$ cat src/rtl/counter_sequencer.sv
// Configurable terminal-count sequencer: a config handshake loads the limit
// and the reload mode, start launches a run, halt pauses it and abort
// cancels it. One-shot runs return to ARMED with the config kept, so a
// further start reruns with the same limit. Periodic runs reload forever.
module counter_sequencer #(
  parameter int G_WIDTH = 4
) (
  input  logic               clk,
  input  logic               reset,
  input  logic               cfg_valid,
  output logic               cfg_ready,
  input  logic [G_WIDTH-1:0] cfg_limit,
  input  logic               cfg_periodic,
  input  logic               start,
  input  logic               halt,
  input  logic               abort,
  output logic [G_WIDTH-1:0] count,
  output logic               busy,
  output logic               tick,
  output logic               done
);

  typedef enum logic [1:0] {
    S_IDLE,
    S_ARMED,
    S_RUN,
    S_PAUSE
  } state_t;

  state_t               state, state_nxt;
  logic [G_WIDTH-1:0]   count_nxt;
  logic [G_WIDTH-1:0]   lim_q, lim_nxt;
  logic                 per_q, per_nxt;
  logic                 tick_nxt, done_nxt;

  // Configuration is accepted only while the counter is not running.
  assign cfg_ready = (state == S_IDLE) || (state == S_ARMED);
  assign busy      = (state == S_RUN)  || (state == S_PAUSE);

  // State and datapath registers; reset discards both the run and the config.
  always_ff @(posedge clk or posedge reset) begin
    if (reset) begin
      state <= S_IDLE;
      count <= '0;
      lim_q <= '0;
      per_q <= 1'b0;
      tick  <= 1'b0;
      done  <= 1'b0;
    end else begin
      state <= state_nxt;
      count <= count_nxt;
      lim_q <= lim_nxt;
      per_q <= per_nxt;
      tick  <= tick_nxt;
      done  <= done_nxt;
    end
  end

  // Next-state, counter and pulse decisions.
  always_comb begin
    state_nxt = state;
    count_nxt = count;
    lim_nxt   = lim_q;
    per_nxt   = per_q;
    tick_nxt  = 1'b0;
    done_nxt  = 1'b0;
    case (state)
      S_IDLE: begin
        if (cfg_valid) begin
          lim_nxt   = cfg_limit;
          per_nxt   = cfg_periodic;
          state_nxt = S_ARMED;
        end
      end
      S_ARMED: begin
        // A config arriving with start is latched here and used by the
        // run, since the terminal compare only looks at lim_q from RUN.
        if (cfg_valid) begin
          lim_nxt = cfg_limit;
          per_nxt = cfg_periodic;
        end
        if (start) begin
          state_nxt = S_RUN;
          count_nxt = '0;
        end
      end
      S_RUN, S_PAUSE: begin
        // PAUSE with halt released performs the RUN action on that same
        // edge, so the run loses exactly one cycle per halted edge.
        if (abort) begin
          count_nxt = '0;
          state_nxt = S_ARMED;
        end else if (halt) begin
          state_nxt = S_PAUSE;
        end else if (count == lim_q) begin
          count_nxt = '0;
          tick_nxt  = 1'b1;
          if (per_q) begin
            state_nxt = S_RUN;
          end else begin
            done_nxt  = 1'b1;
            state_nxt = S_ARMED;
          end
        end else begin
          count_nxt = count + G_WIDTH'(1);
          state_nxt = S_RUN;
        end
      end
    endcase
  end

endmodule

$ cat config.mk
export PLATFORM = ihp-sg13g2
export DESIGN_NAME = counter_sequencer
export DESIGN_NICKNAME = d
export VERILOG_FILES = /design/src/rtl/counter_sequencer.sv
export SDC_FILE = /design/constraint.sdc
export NUM_CORES = 1
export LEC_CHECK = 0
export BUFFER_PORTS_ARGS = -buffer_cell sg13g2_buf_2
export CORE_AREA = 24 24 87 90
export DETAILED_ROUTE_END_ITERATION = 7
export DIE_AREA = 0 0 111 114
export PLACE_DENSITY = 0.53
export SLEW_MARGIN = 20
export SYNTH_ARGS = -nofsm -noshare
export SYNTH_HDL_FRONTEND = slang
export SYNTH_SLANG_ARGS = --single-unit
$ cat constraint.sdc
create_clock -name clk -period 1.7 [get_ports clk]
set_clock_uncertainty 0.05 [all_clocks]
set_input_delay 0 -clock clk [delete_from_list [all_inputs] [get_ports clk]]
set_output_delay 0 -clock clk [all_outputs]
set_load 0.01 [all_outputs]
---- Word level (Yosys, flattened, before mapping) ----
Index checks and enable logic that the tools add are counted.
operators by class
  reduce and logical (&&, ||, !) cells .... 9
  $add $sub $neg .......................... 1
  multiplexer cells ....................... 21
  eq/ne operators ......................... 7
operators by type and width
  operator                                                          count
  4-bit 2-to-1 mux                                                  4
  2-bit 2-to-1 mux                                                  6
  1-bit 2-to-1 mux                                                  9
  4-bit one-hot mux with 2 select lines                             1
  2-bit one-hot mux with 3 select lines                             1
  4-bit by 1-bit adder with 4-bit output (second input constant)    1
  2-bit == test (second input constant)                             2
  4-bit == test                                                     1
  2-bit inequality test (second input constant)                     2
  2-bit AND reduction                                               2
  2-bit OR reduction                                                2
  3-bit inequality test (second input constant)                     1
  3-bit AND reduction                                               1
  2-bit by 1-bit == test with 1-bit output (second input constant)  1
  2-bit logical NOT                                                 1
  1-bit logical OR                                                  2
  2-bit nonzero test                                                1
storage, ports and cells
  register bits ........................... 13
  logic and storage cells ................. 44
  output and inout bits ................... 8
  input bits .............................. 11

---- Depth between registers and ports, before layout ----
Gate-level depths: netlist of the first run.
  depth after elaboration ................. 5
  depth in mapped cells ................... 5
  depth with buffers taken out ............ 4

---- Worst setup path after synthesis of the first run ----
Ideal clock, no wire load.
  kind .................................... register to register
  from .................................... register count[0]
  to ...................................... register state[0]
  path slack .............................. 0.817 ns
  path buffers ............................ 0
  period minus slack after synthesis ...... 0.883 ns
  setup time .............................. 0.127 ns
  stages on the path, launching flop included .. 5
  required time ........................... 1.523 ns
  arrival ................................. 0.706 ns
  path through ............................ dfrbpq_1 -> xnor2_1 -> nand3_1 -> or2_2 -> o21ai_1
between the ends
  longest elaborated chain between the ends .. 5
ends and longest elaborated chain
  what                                   line  text
  start: declaration                     17    output logic [G_WIDTH-1:0] count,
  start signal: assignment               51    count <= count_nxt;
  4-bit == test                          95    end else if (count == lim_q) begin
  2-bit 2-to-1 mux                       95
  2-bit 2-to-1 mux                       93    end else if (halt) begin
  2-bit 2-to-1 mux                       90    if (abort) begin
  2-bit one-hot mux with 3 select lines  67    case (state)
  end signal: assignment                 50    state <= state_nxt;
  end: declaration                       30    state_t state, state_nxt;
No other way between the ends.
A chain may end at the register's enable or synchronous reset.

---- Final worst setup path of the first run ----
  from .................................... register state[1]
  to ...................................... register count[2]
between the ends
  longest elaborated chain between the ends .. 4
  elaborated cells on any way between the ends .. 9
  those cells by class .................... eq/ne: 5; mux: 1; reduce/logical: 3
ends and longest elaborated chain
  what                                                                   line
  2-bit == test                                                          67
  2-bit OR reduction                                                     67
  3-bit inequality test (no line) or 2-bit nonzero test (tied branches)  -
  3-bit AND reduction (no line)                                          -
Parallel ways exist; a longest one is shown, timed or not.

==> results.md, run 1 <==
* Status: finished, final reports clean
* Fillers at 254
* WP depth at 5
* Ys flop type: dfrbpq_1
* Port Buf Inserts at 18
* Final Hold Vio Count at 0
* PD cells at 682 nW/um^2
* Final std cells w/o fill at 93
* Final antenna-violating net count at 0
* Period utilisation layout at 61.1%
* Core Area at 3800 sq um
* Routed length on Metal3 at 940 um
* Metal4 WL at 0 um
* Placed insts at 83
* Synth warn at 1
* CTS tree: done
* Total GRT Usage at 2.62%
* FF+latch count, synth at 13
* Post-synthesis compound-gate area fraction at 7.69%
* H-tree Lvls at 1
* Flop2flop setup slack at 0.66 ns
* Routed wire length at 2160 um
* Average size of a mapped cell at 18.8 sq um
* Syn Inst Count at 64
* Share of layout cells above drive strength 1 at 26.9%
* Largest cells by area after synthesis: dfrbpq_1, mux2_1, xnor2_1, o21ai_1, nand2b_1
* CP Class: flop to flop
* Starting density of the core at 31.6%
* Largest net degree at the start of global routing at 9
* Routed vias at 497
* DRT Pass-1 Iters at 3
* Crit path required time at 1.70 ns
* Fin worst setup slack at 0.662 ns
* CTS root buf: buf_2
* TritonCTS buffer count at 3
* Most instantiated cells after synthesis: dfrbpq_1, o21ai_1, xnor2_1
* Max-slew violation count at 0
* Taps Inserted at 0
* Synth area leader: dfrbpq_1
* Vias in the first global route at 581
* Mux share of post-synthesis cell area at 7.54%
* Mapped Area at 1200 sq um
* Row count at 16
* Die X at 111 um
* Area of the multi-input gates at 526 sq um
* Max-cap violations at 0
* Hold path start: abort
* CTS Buffer Depth at 2
* Cells along the critical path: buf_1 > nand3b_1 > and2_1 > o21ai_1 > a21oi_1
* Metal2 wire length at 1220 um
* Syn-to-layout area delta at 23.7%
* Post-synth cell types at 21
* Detailed placer's ending HPWL at 1780 um
* Inserted Diodes at 0
* Cell depth of the worst hold path at 3
* Seq/Total Area, Yosys at 52.9%
* Reg2reg end: count[2]
* Metal2 usage at 6.98%
* # IOs at 19
* WP buf/inv at 1
* Initial antenna violation count at 0
* Crit. End Element: flop
* Worst-margin pin slew at 0.233 ns
* DIE AREA at 12,700 sq um
* Maximum vdd drop at 0.00560 V
* RePlAce Congestion at 0.477
* Main combinational cell family by area after synthesis: simple AND/OR/NAND/NOR gates
* Routing usage on Metal3 at 3.92%
* Final min period at 1.04 ns
* TritonCTS sink count at 13
* Worst Reg-to-Reg Cells at 5
* CP Launch Type: flop
* Core Util, Final at 39.1%
* Simple-gate portion of the synthesized area at 21.3%
* Total Nets Final at 105
* Critical-path top delay cell: dfrbpq_1
* Rel. slew slack at 90.7%
* HP Class: primary input to flop
* Fin Hold WS at 0.0329 ns
* Lkg Pwr at 149 nW
* Reg-to-reg startpoint: state[1]
* Reg area at 637 sq um
* Unrepaired setup endpoints after global routing: no
* Pre-CTS WS at 0.673 ns
* Final setup viols at 0
* DR WL/cell at 23.2 um
* Fmax at 963 MHz
* Synth top area share at 52.9%
* Post_cts resized at 0
* Synthesized Nets at 75
* Worst-path maximum fanout at 8
* Worst-Skew Late Latency at 0.17 ns
* Global route overflow at 0
* Vias per cell at 5.34
* First-pass GRT wire length at 3560 um
* Post-synthesis xor/xnor area fraction at 7.24%
* Most frequent cell after synthesis: dfrbpq_1
* Iteration-0 DRC Markers at 46
* Crit path DAT at 1.04 ns
* Worst path top cell family by delay: simple AND/OR/NAND/NOR gates
* Chip height at 114 um
* Clock slew at reported path FFs at 0.08 ns
* Grt peak-use layer: Metal2
* Max-fanout violation count at 0
* Hold path endpoint: done
* Residual DRC count at 0
* Setup TNS at 0 ns
* Max stage delay on crit path at 0.24 ns
* Global Route Metal4 Usage at 0%
## power by group
part | switching, mW | total [mW] | internal [mW]
registers | 0.0583 | 0.609 | 0.551
logic | 0.144 | 0.308 | 0.164
clock network | 0.0607 | 0.0981 | 0.0373
## cells in the final DEF (no fill, tap or decap), types with 3 or more instances in the layout
master / instances
dfrbpq_1: 13
xnor2_1: 6
a21oi_1: 3
dlygate4sd3_1: 6
and2_1: 3
inv_1: 4
o21ai_1: 6
mux2_1: 5
buf_2: 21
nand2b_1: 4
nor2_1: 4
## metrics by stage
stage	power, mW	instance area [sq um]
detailed placement	0.923	1360
CTS	1.03	1490
finish	1.02	1490
global route	1.08	1490
global placement	0.922	1360
floorplan	0.845	1200
## layer usage
| metal | share of wire (%) | up-vias |
|---|---|---|
| Metal5 | 0 | - |
| Metal4 | 0 | 0 |
| Metal1 | - | 284 |
| Metal3 | 44 | 0 |
| Metal2 | 56 | 213 |
## worst max path at each step
stage / to / slack [ns] / start
floorplan: state[0] / 0.82 / count[0]
global placement: count[2] / 0.67 / state[1]
detailed placement: count[2] / 0.67 / state[1]
CTS: count[2] / 0.64 / state[1]
global route: count[2] / 0.54 / state[1]
finish: count[2] / 0.66 / state[1]
## final cells by class
type                            count  share of cell area [%]
Sequential cell                    13                    42.8
Timing Repair Buffer               26                    18.5
Clock inverter                      1                   0.366
Multi-Input combinational cell     47                    35.4
Inverter                            3                    1.10
Clock buffer                        3                    1.83
## cell families after synthesis
group / after synthesis
AO/OA/AOI/OAI: 10
XOR/XNOR: 6
buffers and inverters: 4
flip-flops: 13
multiplexers: 5
AND/OR/NAND/NOR: 26
## worst register-to-register path, stage delays in order (launching register included)
cell      delay, ns
dfrbpq_1       0.24
buf_1          0.18
nand3b_1       0.14
and2_1         0.10
o21ai_1        0.12
a21oi_1        0.10
## what timing repair did
| action | CTS | global route |
|---|---|---|
| endpoints found under the hold margin | 6 | 0 |
| setup buffers | 0 | 0 |
| hold buffers | 6 | 0 |
## flip-flops by register name (all words and copies together) (netlist names)
signal / count
count: 4
lim_q: 4
state: 2
done: 1
per_q: 1
tick: 1
(Power assumes the default switching activity.)
==> inputs of run 2 (changes only) <==
--- a/config.mk
+++ b/config.mk
@@ -9,7 +9,7 @@
 export CORE_AREA = 24 24 87 90
 export DETAILED_ROUTE_END_ITERATION = 7
 export DIE_AREA = 0 0 111 114
-export PLACE_DENSITY = 0.53
+export PLACE_DENSITY = 0.55
 export SLEW_MARGIN = 20
 export SYNTH_ARGS = -nofsm -noshare
 export SYNTH_HDL_FRONTEND = slang
==> constraint.sdc (replaced) <==
create_clock -name clk -period 0.9 [get_ports clk]
set_clock_uncertainty 0.05 [all_clocks]
set_input_delay 0 -clock clk [delete_from_list [all_inputs] [get_ports clk]]
set_output_delay 0 -clock clk [all_outputs]
set_load 0.01 [all_outputs]
==> run 2 against run 1 <==
Effect of this change: setup slack worse by 0.66 ns; hold slack better by 0.00067 ns; via count is 10% higher; register-to-register slack worse by 0.66 ns; global-route usage hardly changed; combinational power is 120% higher; design area is 7.6% higher; sequential power is 90% higher; sequential share of layout area is 2.4 points lower; power is 100% higher; first-iteration DRC count is 33% lower; critical endpoint unchanged; largest cell class unchanged; highest routed layer is now Metal4.
==> results.md, run 2 (synthesized netlist as in run 1, its figures left out) <==
* Status: finished, final reports clean
* Total GRT Usage at 2.58% (-0.041 points)
* Crit path DAT at 0.90 ns (-0.14 ns)
* Crit path required time at 0.90 ns (-0.80 ns)
* Period utilisation layout at 99.4% (+38 points)
* Total Nets Final at 116 (+10%)
* Largest net degree at the start of global routing at 9 (unchanged)
* CTS root buf: buf_2
* Iteration-0 DRC Markers at 31 (-33%)
* Maximum vdd drop at 0.00459 V (-18%)
* Routed wire length at 2280 um (+5.6%)
* First-pass GRT wire length at 3500 um (-1.6%)
* Routed vias at 547 (+10%)
* CP Launch Type: flop
* Unrepaired setup endpoints after global routing: yes
* Final min period at 0.895 ns (-0.144 ns)
* Crit. End Element: flop
* Die X at 111 um (unchanged)
* Detailed placer's ending HPWL at 1870 um (+5.0%)
* DRT Pass-1 Iters at 4 (+1)
* Max stage delay on crit path at 0.22 ns (-0.02 ns)
* Most common cell after layout, fill and taps aside: buf_2
* Share of layout cells above drive strength 1 at 32.7% (+5.8 points)
* Core Area at 3800 sq um (unchanged)
* Vias per cell at 5.26 (-1.6%)
* PD cells at 1270 nW/um^2 (+87%)
* Initial antenna violation count at 0 (unchanged)
* HP Class: primary input to flop
* CP Class: flop to flop
* Fillers at 243 (-4.3%)
* H-tree Lvls at 1 (unchanged)
* Fmax at 1120 MHz (+16%)
* Lkg Pwr at 146 nW (-1.7%)
* TritonCTS buffer count at 3 (unchanged)
* Final setup viols at 0 (unchanged)
* Syn-to-layout area delta at 33.0%
* Global route overflow at 0 (unchanged)
* CTS tree: done
* Worst-margin pin slew at 0.207 ns (-0.0256 ns)
* Residual DRC count at 0 (unchanged)
* DIE AREA at 12,700 sq um (unchanged)
* Clock slew at reported path FFs at 0.07 ns (about the same)
* Vias in the first global route at 556 (-4.3%)
* Critical-path top delay cell: dfrbpq_2
* Most frequent cells in the layout: buf_2, buf_1, dfrbpq_1
* Worst-Skew Late Latency at 0.17 ns (about the same)
* Final antenna-violating net count at 0 (unchanged)
* Worst-path maximum fanout at 5 (-3)
* Max-fanout violation count at 0 (unchanged)
* Setup TNS at 0 ns (unchanged)
* Max-slew violation count at 0 (unchanged)
* Starting density of the core at 31.6% (unchanged)
* Row count at 16 (unchanged)
* TritonCTS sink count at 13 (unchanged)
* DR WL/cell at 21.9 um (-5.6%)
* Biggest registers after layout: count x4, lim_q x4, state x2
* Total Power at 2.04 mW (+100%)
* Final Hold Vio Count at 0 (unchanged)
* RePlAce Congestion at 0.501 (+5.1%)
* Taps Inserted at 0 (unchanged)
* Rel. slew slack at 91.7% (+1.0 points)
* Max-cap violations at 0 (unchanged)
* Cells along the critical path: nor2b_2 > a22oi_1 > buf_1 > o21ai_1 > a21oi_1
* Chip height at 114 um (unchanged)
* CTS Buffer Depth at 2 (unchanged)
* # IOs at 19 (unchanged)
* Inserted Diodes at 0 (unchanged)
* Port Buf Inserts at 18 (unchanged)
run 2: cell types whose count changed in the layout (fill, tap and decap cells not counted), sizes merged:
cell / change
buf: +11
run 2: final timing paths:
| check | depth (start not counted) | from | endpoint | slack (ns) |
|---|---|---|---|---|
| setup / recovery | 5 | count[0] | count[2] | 0.005 |
| hold / removal | 3 | abort | tick | 0.03 |
| setup reg to reg | 5 | count[0] | count[2] | 0.005 |
| hold reg to reg | 1 | per_q | done | 0.28 |
| max in group asynchronous | 3 | reset | count[3] | 0.52 |
| min in group asynchronous | 2 | reset | state[0] | 0.10 |
run 2: power by group:
group          internal [mW]  switching [mW]  total (mW)
clock                 0.0703           0.114       0.185
sequential              1.06           0.101        1.16
combinational          0.384           0.308       0.692
run 2: stage by stage:
step / setup slack [ns] / std cells / utilization (%) / cell area [sq um] / hold WS [ns]
2_1_floorplan: 0.0171 / 64 / - / 1200 / 0.0761
3_3_place_gp: -0.00647 / 89 / 37.2 / 1420 / 0.140
3_5_place_dp: -0.0543 / 89 / 37.2 / 1420 / 0.140
4_1_cts: -0.0120 / 101 / 41.2 / 1570 / 0.0181
5_1_grt: -0.0777 / 104 / 42.1 / 1600 / 0.0388
6_report: 0.00537 / 104 / 42.1 / 1600 / 0.0336
run 2: critical path: cells and delay by family (launching register included):
kind | cells | cell delay, ns
buffers and inverters | 1 | 0.12
AOI/OAI and AO/OA | 3 | 0.30
and+or+nand+nor | 1 | 0.09
DFF | 1 | 0.22
run 2: layer usage:
metal / up-vias / routed length [um] / track usage, %
Metal1: 306 / - / -
Metal2: 235 / 1240 / 6.83
Metal3: 6 / 1010 / 3.89
Metal4: 0 / 26 / 0
Metal5: - / 0 / 0
run 2: final cells by class:
type / count / area [sq um] / area share (%)
Timing Repair Buffer: 37 / 372 / 23.2
Clock inverter: 1 / 5.44 / 0.340
Clock buffer: 3 / 27.2 / 1.70
Sequential cell: 13 / 646 / 40.4
Multi-Input combinational cell: 47 / 533 / 33.3
Inverter: 3 / 16.3 / 1.02
run 2: what timing repair did:
action                                  4_1_cts  5_1_grt
pin swaps                                     5        6
hold buffers                                  6        0
setup buffers                                 2        3
resized for setup                             3        3
hold endpoints to repair                      6        0
endpoints found under the setup margin        7        8
